==> config.mk <==
export PLATFORM = ihp-sg13g2
export DESIGN_NAME = fb_frame_sequencer
export DESIGN_NICKNAME = d
export VERILOG_FILES = /design/src/rtl/fb_frame_sequencer.sv
export SDC_FILE = /design/constraint.sdc
export NUM_CORES = 1
export LEC_CHECK = 0
export BUFFER_PORTS_ARGS = -buffer_cell sg13g2_buf_1
export CAP_MARGIN = 20
export CORE_AREA = 18 18 100 103
export DETAILED_ROUTE_END_ITERATION = 16
export DIE_AREA = 0 0 118 121
export GPL_TIMING_DRIVEN = 0
export PLACE_DENSITY = 0.79
export REMOVE_ABC_BUFFERS = 1
export SYNTH_ARGS = -nofsm -noshare
export SYNTH_HDL_FRONTEND = slang
export SYNTH_SLANG_ARGS = --single-unit
==> constraint.sdc <==
create_clock -name clk_i -period 1.03 [get_ports clk_i]
set_input_delay 0.0515 -clock clk_i [delete_from_list [all_inputs] [get_ports clk_i]]
set_output_delay 0.0515 -clock clk_i [all_outputs]
set_load 0.05 [all_outputs]
==> src/rtl/fb_frame_sequencer.sv <==
// Double-buffered framebuffer frame sequencer: clear, draw gating, vsync-aligned swap.
// Optional clear pass enabled by defining FB_SEQ_CLEAR_EN.
module fb_frame_sequencer #(
  parameter int unsigned ADDR_WIDTH  = 17,
  parameter int unsigned NUM_PIXELS  = 76800,
  parameter logic [7:0]  CLEAR_COLOR = 8'h00
) (
  input  logic                  clk_i,
  input  logic                  rst_i,
  input  logic                  vsync_i,
  input  logic                  rast_valid_i,
  output logic                  rast_ready_o,
  input  logic [ADDR_WIDTH-1:0] rast_addr_i,
  input  logic [7:0]            rast_data_i,
  input  logic                  frame_done_i,
  output logic                  fb_wea_o,
  output logic [ADDR_WIDTH-1:0] fb_addra_o,
  output logic [7:0]            fb_dina_o,
  output logic                  front_sel_o,
  output logic                  swap_pulse_o,
  output logic                  frame_busy_o,
  output logic [7:0]            dropped_frames_o
);

  typedef enum logic [1:0] {
    S_CLEAR      = 2'd0,
    S_DRAW       = 2'd1,
    S_WAIT_VSYNC = 2'd2,
    S_SWAP       = 2'd3
  } state_e;

`ifdef FB_SEQ_CLEAR_EN
  localparam state_e START_STATE = S_CLEAR;
  logic [ADDR_WIDTH-1:0] clr_cnt_q;
`else
  localparam state_e START_STATE = S_DRAW;
  logic unused_cfg;
  assign unused_cfg = ^{NUM_PIXELS, CLEAR_COLOR};
`endif

  state_e                state_q;
  logic                  vs_meta_q, vs_sync_q, vs_prev_q;
  logic                  fb_wea_q;
  logic [ADDR_WIDTH-1:0] fb_addra_q;
  logic [7:0]            fb_dina_q;
  logic                  front_sel_q;
  logic                  swap_pulse_q;
  logic [7:0]            dropped_q;
  logic [7:0]            dropped_d;
  logic                  vs_fall;

  assign vs_fall   = vs_prev_q & ~vs_sync_q;
  assign dropped_d = (dropped_q == 8'hFF) ? dropped_q : dropped_q + 8'd1;

  always_ff @(posedge clk_i) begin
    if (rst_i) begin
      state_q      <= START_STATE;
      vs_meta_q    <= 1'b0;
      vs_sync_q    <= 1'b0;
      vs_prev_q    <= 1'b0;
      fb_wea_q     <= 1'b0;
      fb_addra_q   <= '0;
      fb_dina_q    <= 8'h00;
      front_sel_q  <= 1'b0;
      swap_pulse_q <= 1'b0;
      dropped_q    <= 8'h00;
`ifdef FB_SEQ_CLEAR_EN
      clr_cnt_q    <= '0;
`endif
    end else begin
      vs_meta_q    <= vsync_i;
      vs_sync_q    <= vs_meta_q;
      vs_prev_q    <= vs_sync_q;
      fb_wea_q     <= 1'b0;
      swap_pulse_q <= 1'b0;

      // A vsync edge that finds the frame still in progress is a dropped frame.
      if (vs_fall && (state_q == S_CLEAR || state_q == S_DRAW)) begin
        dropped_q <= dropped_d;
      end

      case (state_q)
`ifdef FB_SEQ_CLEAR_EN
        S_CLEAR: begin
          fb_wea_q   <= 1'b1;
          fb_addra_q <= clr_cnt_q;
          fb_dina_q  <= CLEAR_COLOR;
          if (clr_cnt_q == ADDR_WIDTH'(NUM_PIXELS - 1)) begin
            clr_cnt_q <= '0;
            state_q   <= S_DRAW;
          end else begin
            clr_cnt_q <= clr_cnt_q + ADDR_WIDTH'(1);
          end
        end
`endif
        S_DRAW: begin
          if (rast_valid_i) begin
            fb_wea_q   <= 1'b1;
            fb_addra_q <= rast_addr_i;
            fb_dina_q  <= rast_data_i;
          end
          if (frame_done_i) begin
            state_q <= S_WAIT_VSYNC;
          end
        end
        // Toggle on entry so front_sel and swap_pulse change during the SWAP cycle.
        S_WAIT_VSYNC: begin
          if (vs_fall) begin
            state_q      <= S_SWAP;
            front_sel_q  <= ~front_sel_q;
            swap_pulse_q <= 1'b1;
          end
        end
        S_SWAP: begin
          state_q <= START_STATE;
        end
        default: begin
          state_q <= START_STATE;
        end
      endcase
    end
  end

  assign rast_ready_o     = (state_q == S_DRAW);
  assign frame_busy_o     = (state_q == S_CLEAR) || (state_q == S_DRAW);
  assign fb_wea_o         = fb_wea_q;
  assign fb_addra_o       = fb_addra_q;
  assign fb_dina_o        = fb_dina_q;
  assign front_sel_o      = front_sel_q;
  assign swap_pulse_o     = swap_pulse_q;
  assign dropped_frames_o = dropped_q;

endmodule

==> results of run 1 <==
==> worst max-delay path, cell delays in order (launching register included) <==
cell	delay, ns
dfrbpq_2	0.21
nand4_1	0.17
nor4_2	0.11
buf_2	0.13
and4_1	0.17
nor3_2	0.04
==> registers in the layout, indices dropped and copies added, names as in the netlist, 2 cells and up <==
name and count:
fb_addra_o 17, dropped_frames_o 8, fb_dina_o 8, state_q 2
==> layer usage <==
layer | vias to the layer above | routed length, µm | GRT usage [%]
Metal5 | - | 0 | 0
Metal2 | 755 | 4050 | 20.7
Metal4 | 0 | 273 | 0
Metal1 | 924 | - | -
Metal3 | 50 | 3130 | 10.7
==> kinds of logic after synthesis <==
family | count (synthesis) | synth area share (%)
other | 1 | 0.223
buffers and inverters | 14 | 3.96
flip-flops | 41 | 61.7
XOR/XNOR | 1 | 0.446
AND/OR/NAND/NOR | 94 | 24.5
AO/OA/AOI/OAI | 33 | 9.20
==> through the flow <==
| stage | util [%] | TNS [ns] | power, mW | hold slack (ns) |
|---|---|---|---|---|
| after floorplan | - | -1.99 | 2.50 | 0.104 |
| after global placement | 57.8 | -3.01 | 2.60 | 0.201 |
| after detailed placement | 59.5 | -0.859 | 2.62 | 0.212 |
| after CTS | 68.6 | 0 | 3.40 | 0.0116 |
| after global routing | 70.1 | 0 | 3.53 | 0.0199 |
| final | 70.1 | 0 | 3.41 | 0.0225 |
==> cell usage in the layout, fill, tap and decap left out, types with 2 or more instances in the layout <==
cell | Yosys | layout
nand4_1 | 3 | 3
inv_1 | 4 | 11
buf_2 | 1 | 6
dlygate4sd3_1 | 0 | 26
dfrbpq_2 | 0 | 5
nor2b_1 | 3 | 3
nor3_1 | 9 | 7
nor3_2 | 0 | 2
and4_1 | 2 | 2
o21ai_1 | 2 | 2
and3_1 | 3 | 3
nand2b_1 | 5 | 5
tiehi | 1 | 41
buf_4 | 0 | 9
nand2_1 | 54 | 54
dfrbpq_1 | 41 | 36
a21oi_1 | 31 | 31
buf_1 | 7 | 86
nor2_1 | 8 | 8
==> repair_timing <==
action | 4_1_cts | 5_1_grt
pin swaps | 2 | 2
setup buffers | 2 | 8
gates resized for setup | 3 | 13
endpoints found under the setup margin | 10 | 21
endpoints found under the hold margin | 26 | 0
hold buffers | 26 | 0
==> power breakdown <==
part           internal, mW  switching, mW  total, mW
logic                 0.157          0.268      0.425
registers              2.24         0.0257       2.26
clock network         0.341          0.375      0.717
total                  2.74          0.669       3.41
==> worst paths after layout <==
check / start / to / slack (ns) / cells past startpoint
worst min register to register: vs_meta_q / vs_sync_q / 0.26 / 1
worst max register to register: dropped_frames_o[3] / dropped_frames_o[6] / 0.08 / 5
worst min-delay path: frame_done_i / state_q[1] / 0.02 / 3
worst max-delay path: dropped_frames_o[3] / dropped_frames_o[6] / 0.08 / 5
==> Yosys cell counts (2+ instances only) <==
| cell | number | area (µm²) |
|---|---|---|
| inv_1 | 4 | 21.8 |
| nor3_1 | 9 | 81.6 |
| nor2b_1 | 3 | 27.2 |
| a21oi_1 | 31 | 281 |
| o21ai_1 | 2 | 18.1 |
| and3_1 | 3 | 38.1 |
| buf_1 | 7 | 50.8 |
| nand4_1 | 3 | 32.7 |
| nor2_1 | 8 | 58.1 |
| dfrbpq_1 | 41 | 2010 |
| nand2_1 | 54 | 392 |
| and2_1 | 2 | 18.1 |
| buf_8 | 2 | 47.2 |
| and4_1 | 2 | 29.0 |
| nand2b_1 | 5 | 45.4 |
==> area by class of cell <==
cell class | count | area share [%]
tie cells | 41 | 6.25
clock inverters | 7 | 0.801
multi-input cells | 128 | 23.7
inverters | 4 | 0.457
repair buffers | 119 | 23.7
flip-flops and latches | 41 | 42.4
clock buffers | 9 | 2.74
==> results_dict.tcl, run 1 <==
set metrics [dict create \
    hold_viol 0 \
    n_antenna_cell 0 \
    yosysSeqAreaShare_pct 61.7 \
    cp_max_fo 5 \
    drive_above_1_share_pct 8.02 \
    design.core.area_um2 6790 \
    vdd_drop_max_uv 10300 \
    drt-total-wl_um 7450 \
    layout_setup_ws_ns 0.0772 \
    synth_cell_type_count 23 \
    power_density_nw_per_um2 716 \
    drt_pass1_iterations 4 \
    fp.dieH_um 121 \
    fin_worst_skew_ns 0.00518 \
    numCtsBuffers 9 \
    place_congestion 0.530 \
    gr-total-overflow 0 \
    worstSetupEndpointType "flop" \
    die_x_um 118 \
    cts_root_buffer "buf_4" \
    rows 22 \
    drv_cap 0 \
    ioPinCount 68 \
    nets 374 \
    ys_ff_latch 41 \
    dp.final_hpwl_um 5210 \
    setup_viol 0 \
    synth_area_um2 3260 \
    dpl_cell_area_um2 4040 \
    grt_pass1_vias 1744 \
    dp_slack_ns -0.112 \
    clockBufferDepth 2 \
    tritoncts "built" \
    finalMaxSlewViolations 0 \
    min_period_ns 0.953 \
    dieArea_um2 14300 \
    vias 1729 \
    tightest_slew_ns 0.239 \
    grt_pass1_wl_um 11300 \
    cp-start-kind "flop" \
    cts-htree-levels 3 \
    nFillCells 332 \
    hp-class "input port to flop" \
    area_growth_pct 46.2 \
    final-seq-area_um2 2020 \
    yosys_most_used_dff "dfrbpq_1" \
    stdcell_area_um2 4760 \
    fin_crit_sh_pct 92.5 \
    drv_fanout 0 \
    final_antenna_net_count 0 \
    io_buffers 67 \
    crit_required_ns 1.14 \
    grt_max_degree 9 \
    clock-sinks 41 \
    rsz0062_at_grt "no" \
    synthCells 184 \
    start_util_pct 48.0 \
    path_class "flop to flop" \
    antenna_found_initial 0 \
    multi_input_area_um2 1130 \
    clk_latency_ns 0.23 \
    dpl.cell_count 297 \
    max_freq_mhz 1050 \
    syn_area_per_cell_um2 17.7 \
    n_tap_cell 0 \
    drtIter0Drc 112 \
    groute.usage.overall_pct 7.48 \
    final_cells 349 \
    critPathArrivalTime_ns 1.06 \
    viasPerCell 4.95 \
    ys_warn_count 1 \
    p_leak_nw 151 \
    max_slew_margin_pct 90.5 \
    wl_per_cell_um 21.3 \
    status "completed" \
    path_clk_slew_ns 0.04 \
    drc 0 \
]
(Power assumes the default switching activity.)
==> run 2: changes to the inputs <==
ABC_AREA = 1   (was not set)
RECOVER_POWER = 25   (was not set)
==> results_dict.tcl, run 2 <==
set metrics [dict create \
    cts-htree-levels 3 \
    fp.dieH_um 121 \
    viasPerCell 4.73 \
    hold_viol 0 \
    nets 354 \
    ys_warn_count 1 \
    design.core.area_um2 6790 \
    largest_register_ffs 17 \
    hp-class "input port to flop" \
    final_antenna_net_count 0 \
    max_freq_mhz 986 \
    p_leak_nw 169 \
    synth_area_leaders "dfrbpq_1, a21oi_1, o21ai_1" \
    mostFrequentLayoutCell "buf_1" \
    final_cell_mix "buf_1, inv_1, tiehi, dfrbpq_1, a21oi_1" \
    grt_max_degree 9 \
    clockBufferDepth 2 \
    antenna_found_initial 0 \
    drt_pass1_iterations 4 \
    crit_top_cell "nand2_2" \
    critPathArrivalTime_ns 1.12 \
    clk_latency_ns 0.23 \
    rows 22 \
    place_congestion 0.525 \
    finish.utilization_pct 64.3 \
    dpl.cell_count 306 \
    min_period_ns 1.01 \
    yosys_most_used_dff "dfrbpq_1" \
    power_density_nw_per_um2 783 \
    n_antenna_cell 0 \
    slowest_stage "dfrbpq_2" \
    yosysTopAreaCell "dfrbpq_1" \
    groute.usage.overall_pct 6.49 \
    syn_area_per_cell_um2 16.7 \
    synth_cell_type_count 17 \
    cp-start-kind "flop" \
    rsz0062_at_grt "yes" \
    tns_ns 0 \
    dieArea_um2 14300 \
    tightest_slew_ns 0.233 \
    hold_depth 3 \
    drt-total-wl_um 6380 \
    worstPathCellList "nand2_2 > nor3_2 > nand4_1 > buf_4 > nand2_2 > nand2_2 > a21oi_2" \
    r2r_start "dropped_frames_o[1]" \
    grt_pass1_wl_um 9890 \
    worstSetupEndpointType "flop" \
    die_x_um 118 \
    stdcell_area_um2 4360 \
    dpl_cell_area_um2 4040 \
    finalMaxSlewViolations 0 \
    io_buffers 67 \
    drv_cap 0 \
    synth_comb_area_leader "compound AO/OA/AOI/OAI gates" \
    start_util_pct 47.6 \
    synth_mux_area_share_pct 0 \
    path_class "flop to flop" \
    max_slew_margin_pct 90.7 \
    ys_ff_latch 41 \
    drtIter0Drc 90 \
    n_tap_cell 0 \
    dp.final_hpwl_um 5070 \
    ioPinCount 68 \
    cts_root_buffer "buf_4" \
    ff2ff_path_depth 7 \
    synthCells 194 \
    wl_per_cell_um 19.4 \
    setup_viol 0 \
    synth_xor_area_share_pct 1.35 \
    min-delay-start "rast_data_i[4]" \
    yosysSeqAreaShare_pct 62.2 \
    drv_fanout 0 \
    final_cells 329 \
    yosysTopAreaCellShare_pct 62.2 \
    synth.most_common_cell "dfrbpq_1" \
    slowest_delay_ns 0.20 \
    gr-total-overflow 0 \
    reg2reg_slack_ns 0.02 \
    clock-sinks 41 \
    status "completed" \
    synth_commonest_cells "dfrbpq_1, inv_1, a21oi_1" \
    fin_worst_skew_ns 0.00412 \
    drive_above_1_share_pct 10.6 \
    synth_compound_area_share_pct 16.6 \
    nFillCells 358 \
    area_growth_pct 35.0 \
    r2r_end "dropped_frames_o[4]" \
    vias 1555 \
    fin_crit_sh_pct 98.5 \
    numCtsBuffers 9 \
    grt_pass1_vias 1609 \
    crit_required_ns 1.14 \
    synthSimpleGateAreaFrac_pct 11.1 \
    drc 0 \
    cp_max_fo 6 \
    path_clk_slew_ns 0.04 \
    hold_end "fb_dina_o[4]" \
    vdd_drop_max_uv 5680 \
    synth_area_um2 3230 \
    tritoncts "built" \
]
-- run 2: changes by cell type in the layout (fill, tap and decap cells not counted), sizes merged, moves of 3 or more --
cell,before,now
and3,3,0
nand2,55,14
buf,102,95
nor3,9,5
dlygate4sd3,26,2
nand2b,6,1
nand3,0,4
o21ai,2,25
inv,11,46
a21oi,31,34
-- run 2: routing by layer --
| layer | global-route usage, % | routed length (µm) | vias to the layer above |
|---|---|---|---|
| Metal1 | - | - | 879 |
| Metal2 | 17.0 | 3550 | 664 |
| Metal3 | 9.97 | 2760 | 12 |
| Metal4 | 0 | 71 | 0 |
| Metal5 | 0 | 0 | - |
-- run 2: where the power goes --
group	switching [mW]	internal (mW)
clock	0.367	0.341
combinational	0.304	0.106
sequential	0.0289	2.27
-- run 2: how the worst max path moves through the flow --
stage / slack, ns / endpoint / from
2_1_floorplan: -0.88 / fb_addra_o[0] / state_q[0]
3_3_place_gp: -0.75 / fb_addra_o[4] / state_q[0]
3_5_place_dp: -0.21 / fb_addra_o[3] / state_q[1]
4_1_cts: 0.009 / dropped_frames_o[3] / dropped_frames_o[3]
5_1_grt: -0.08 / dropped_frames_o[2] / dropped_frames_o[0]
6_report: 0.02 / dropped_frames_o[4] / dropped_frames_o[1]
-- run 2: worst max-delay path, delay by kind of cell (launching register included) --
family          cells  cell delay [ns]
flops               1             0.20
buf+inv             1             0.13
simple gates        5             0.49
compound gates      1             0.07
-- run 2: kinds of logic after synthesis --
kind of cell / Yosys count
AOI/OAI and AO/OA: 59
buffers and inverters: 48
and+or+nand+nor: 42
DFF: 41
xor gates and xnor gates: 3
other: 1
-- run 2: repair_timing --
action / CTS / global route
setup buffers: 4 / 2
hold buffers: 1 / 1
endpoints found under the setup margin: 25 / 22
hold endpoints to repair: 1 / 1
pin swaps: 3 / 5
resized for setup: 8 / 17
-- run 2: cell type report --
type,instances,area (µm²),share of cell area (%)
flip-flops and latches,41,2020,46.2
multi-input cells,104,973,22.3
repair buffers,88,693,15.9
tie cells,41,298,6.82
inverters,39,214,4.91
clock buffers,9,131,2.99
clock inverters,7,38.1,0.873
-- run 2: stage by stage --
step / setup slack, ns / hold slack [ns] / power (mW)
floorplan: -0.876 / 0.104 / 2.59
global placement: -0.754 / 0.201 / 2.70
detailed placement: -0.207 / 0.205 / 2.72
CTS: 0.00868 / 0.00831 / 3.44
global route: -0.0772 / 0.00876 / 3.55
finish: 0.0156 / 0.0175 / 3.42
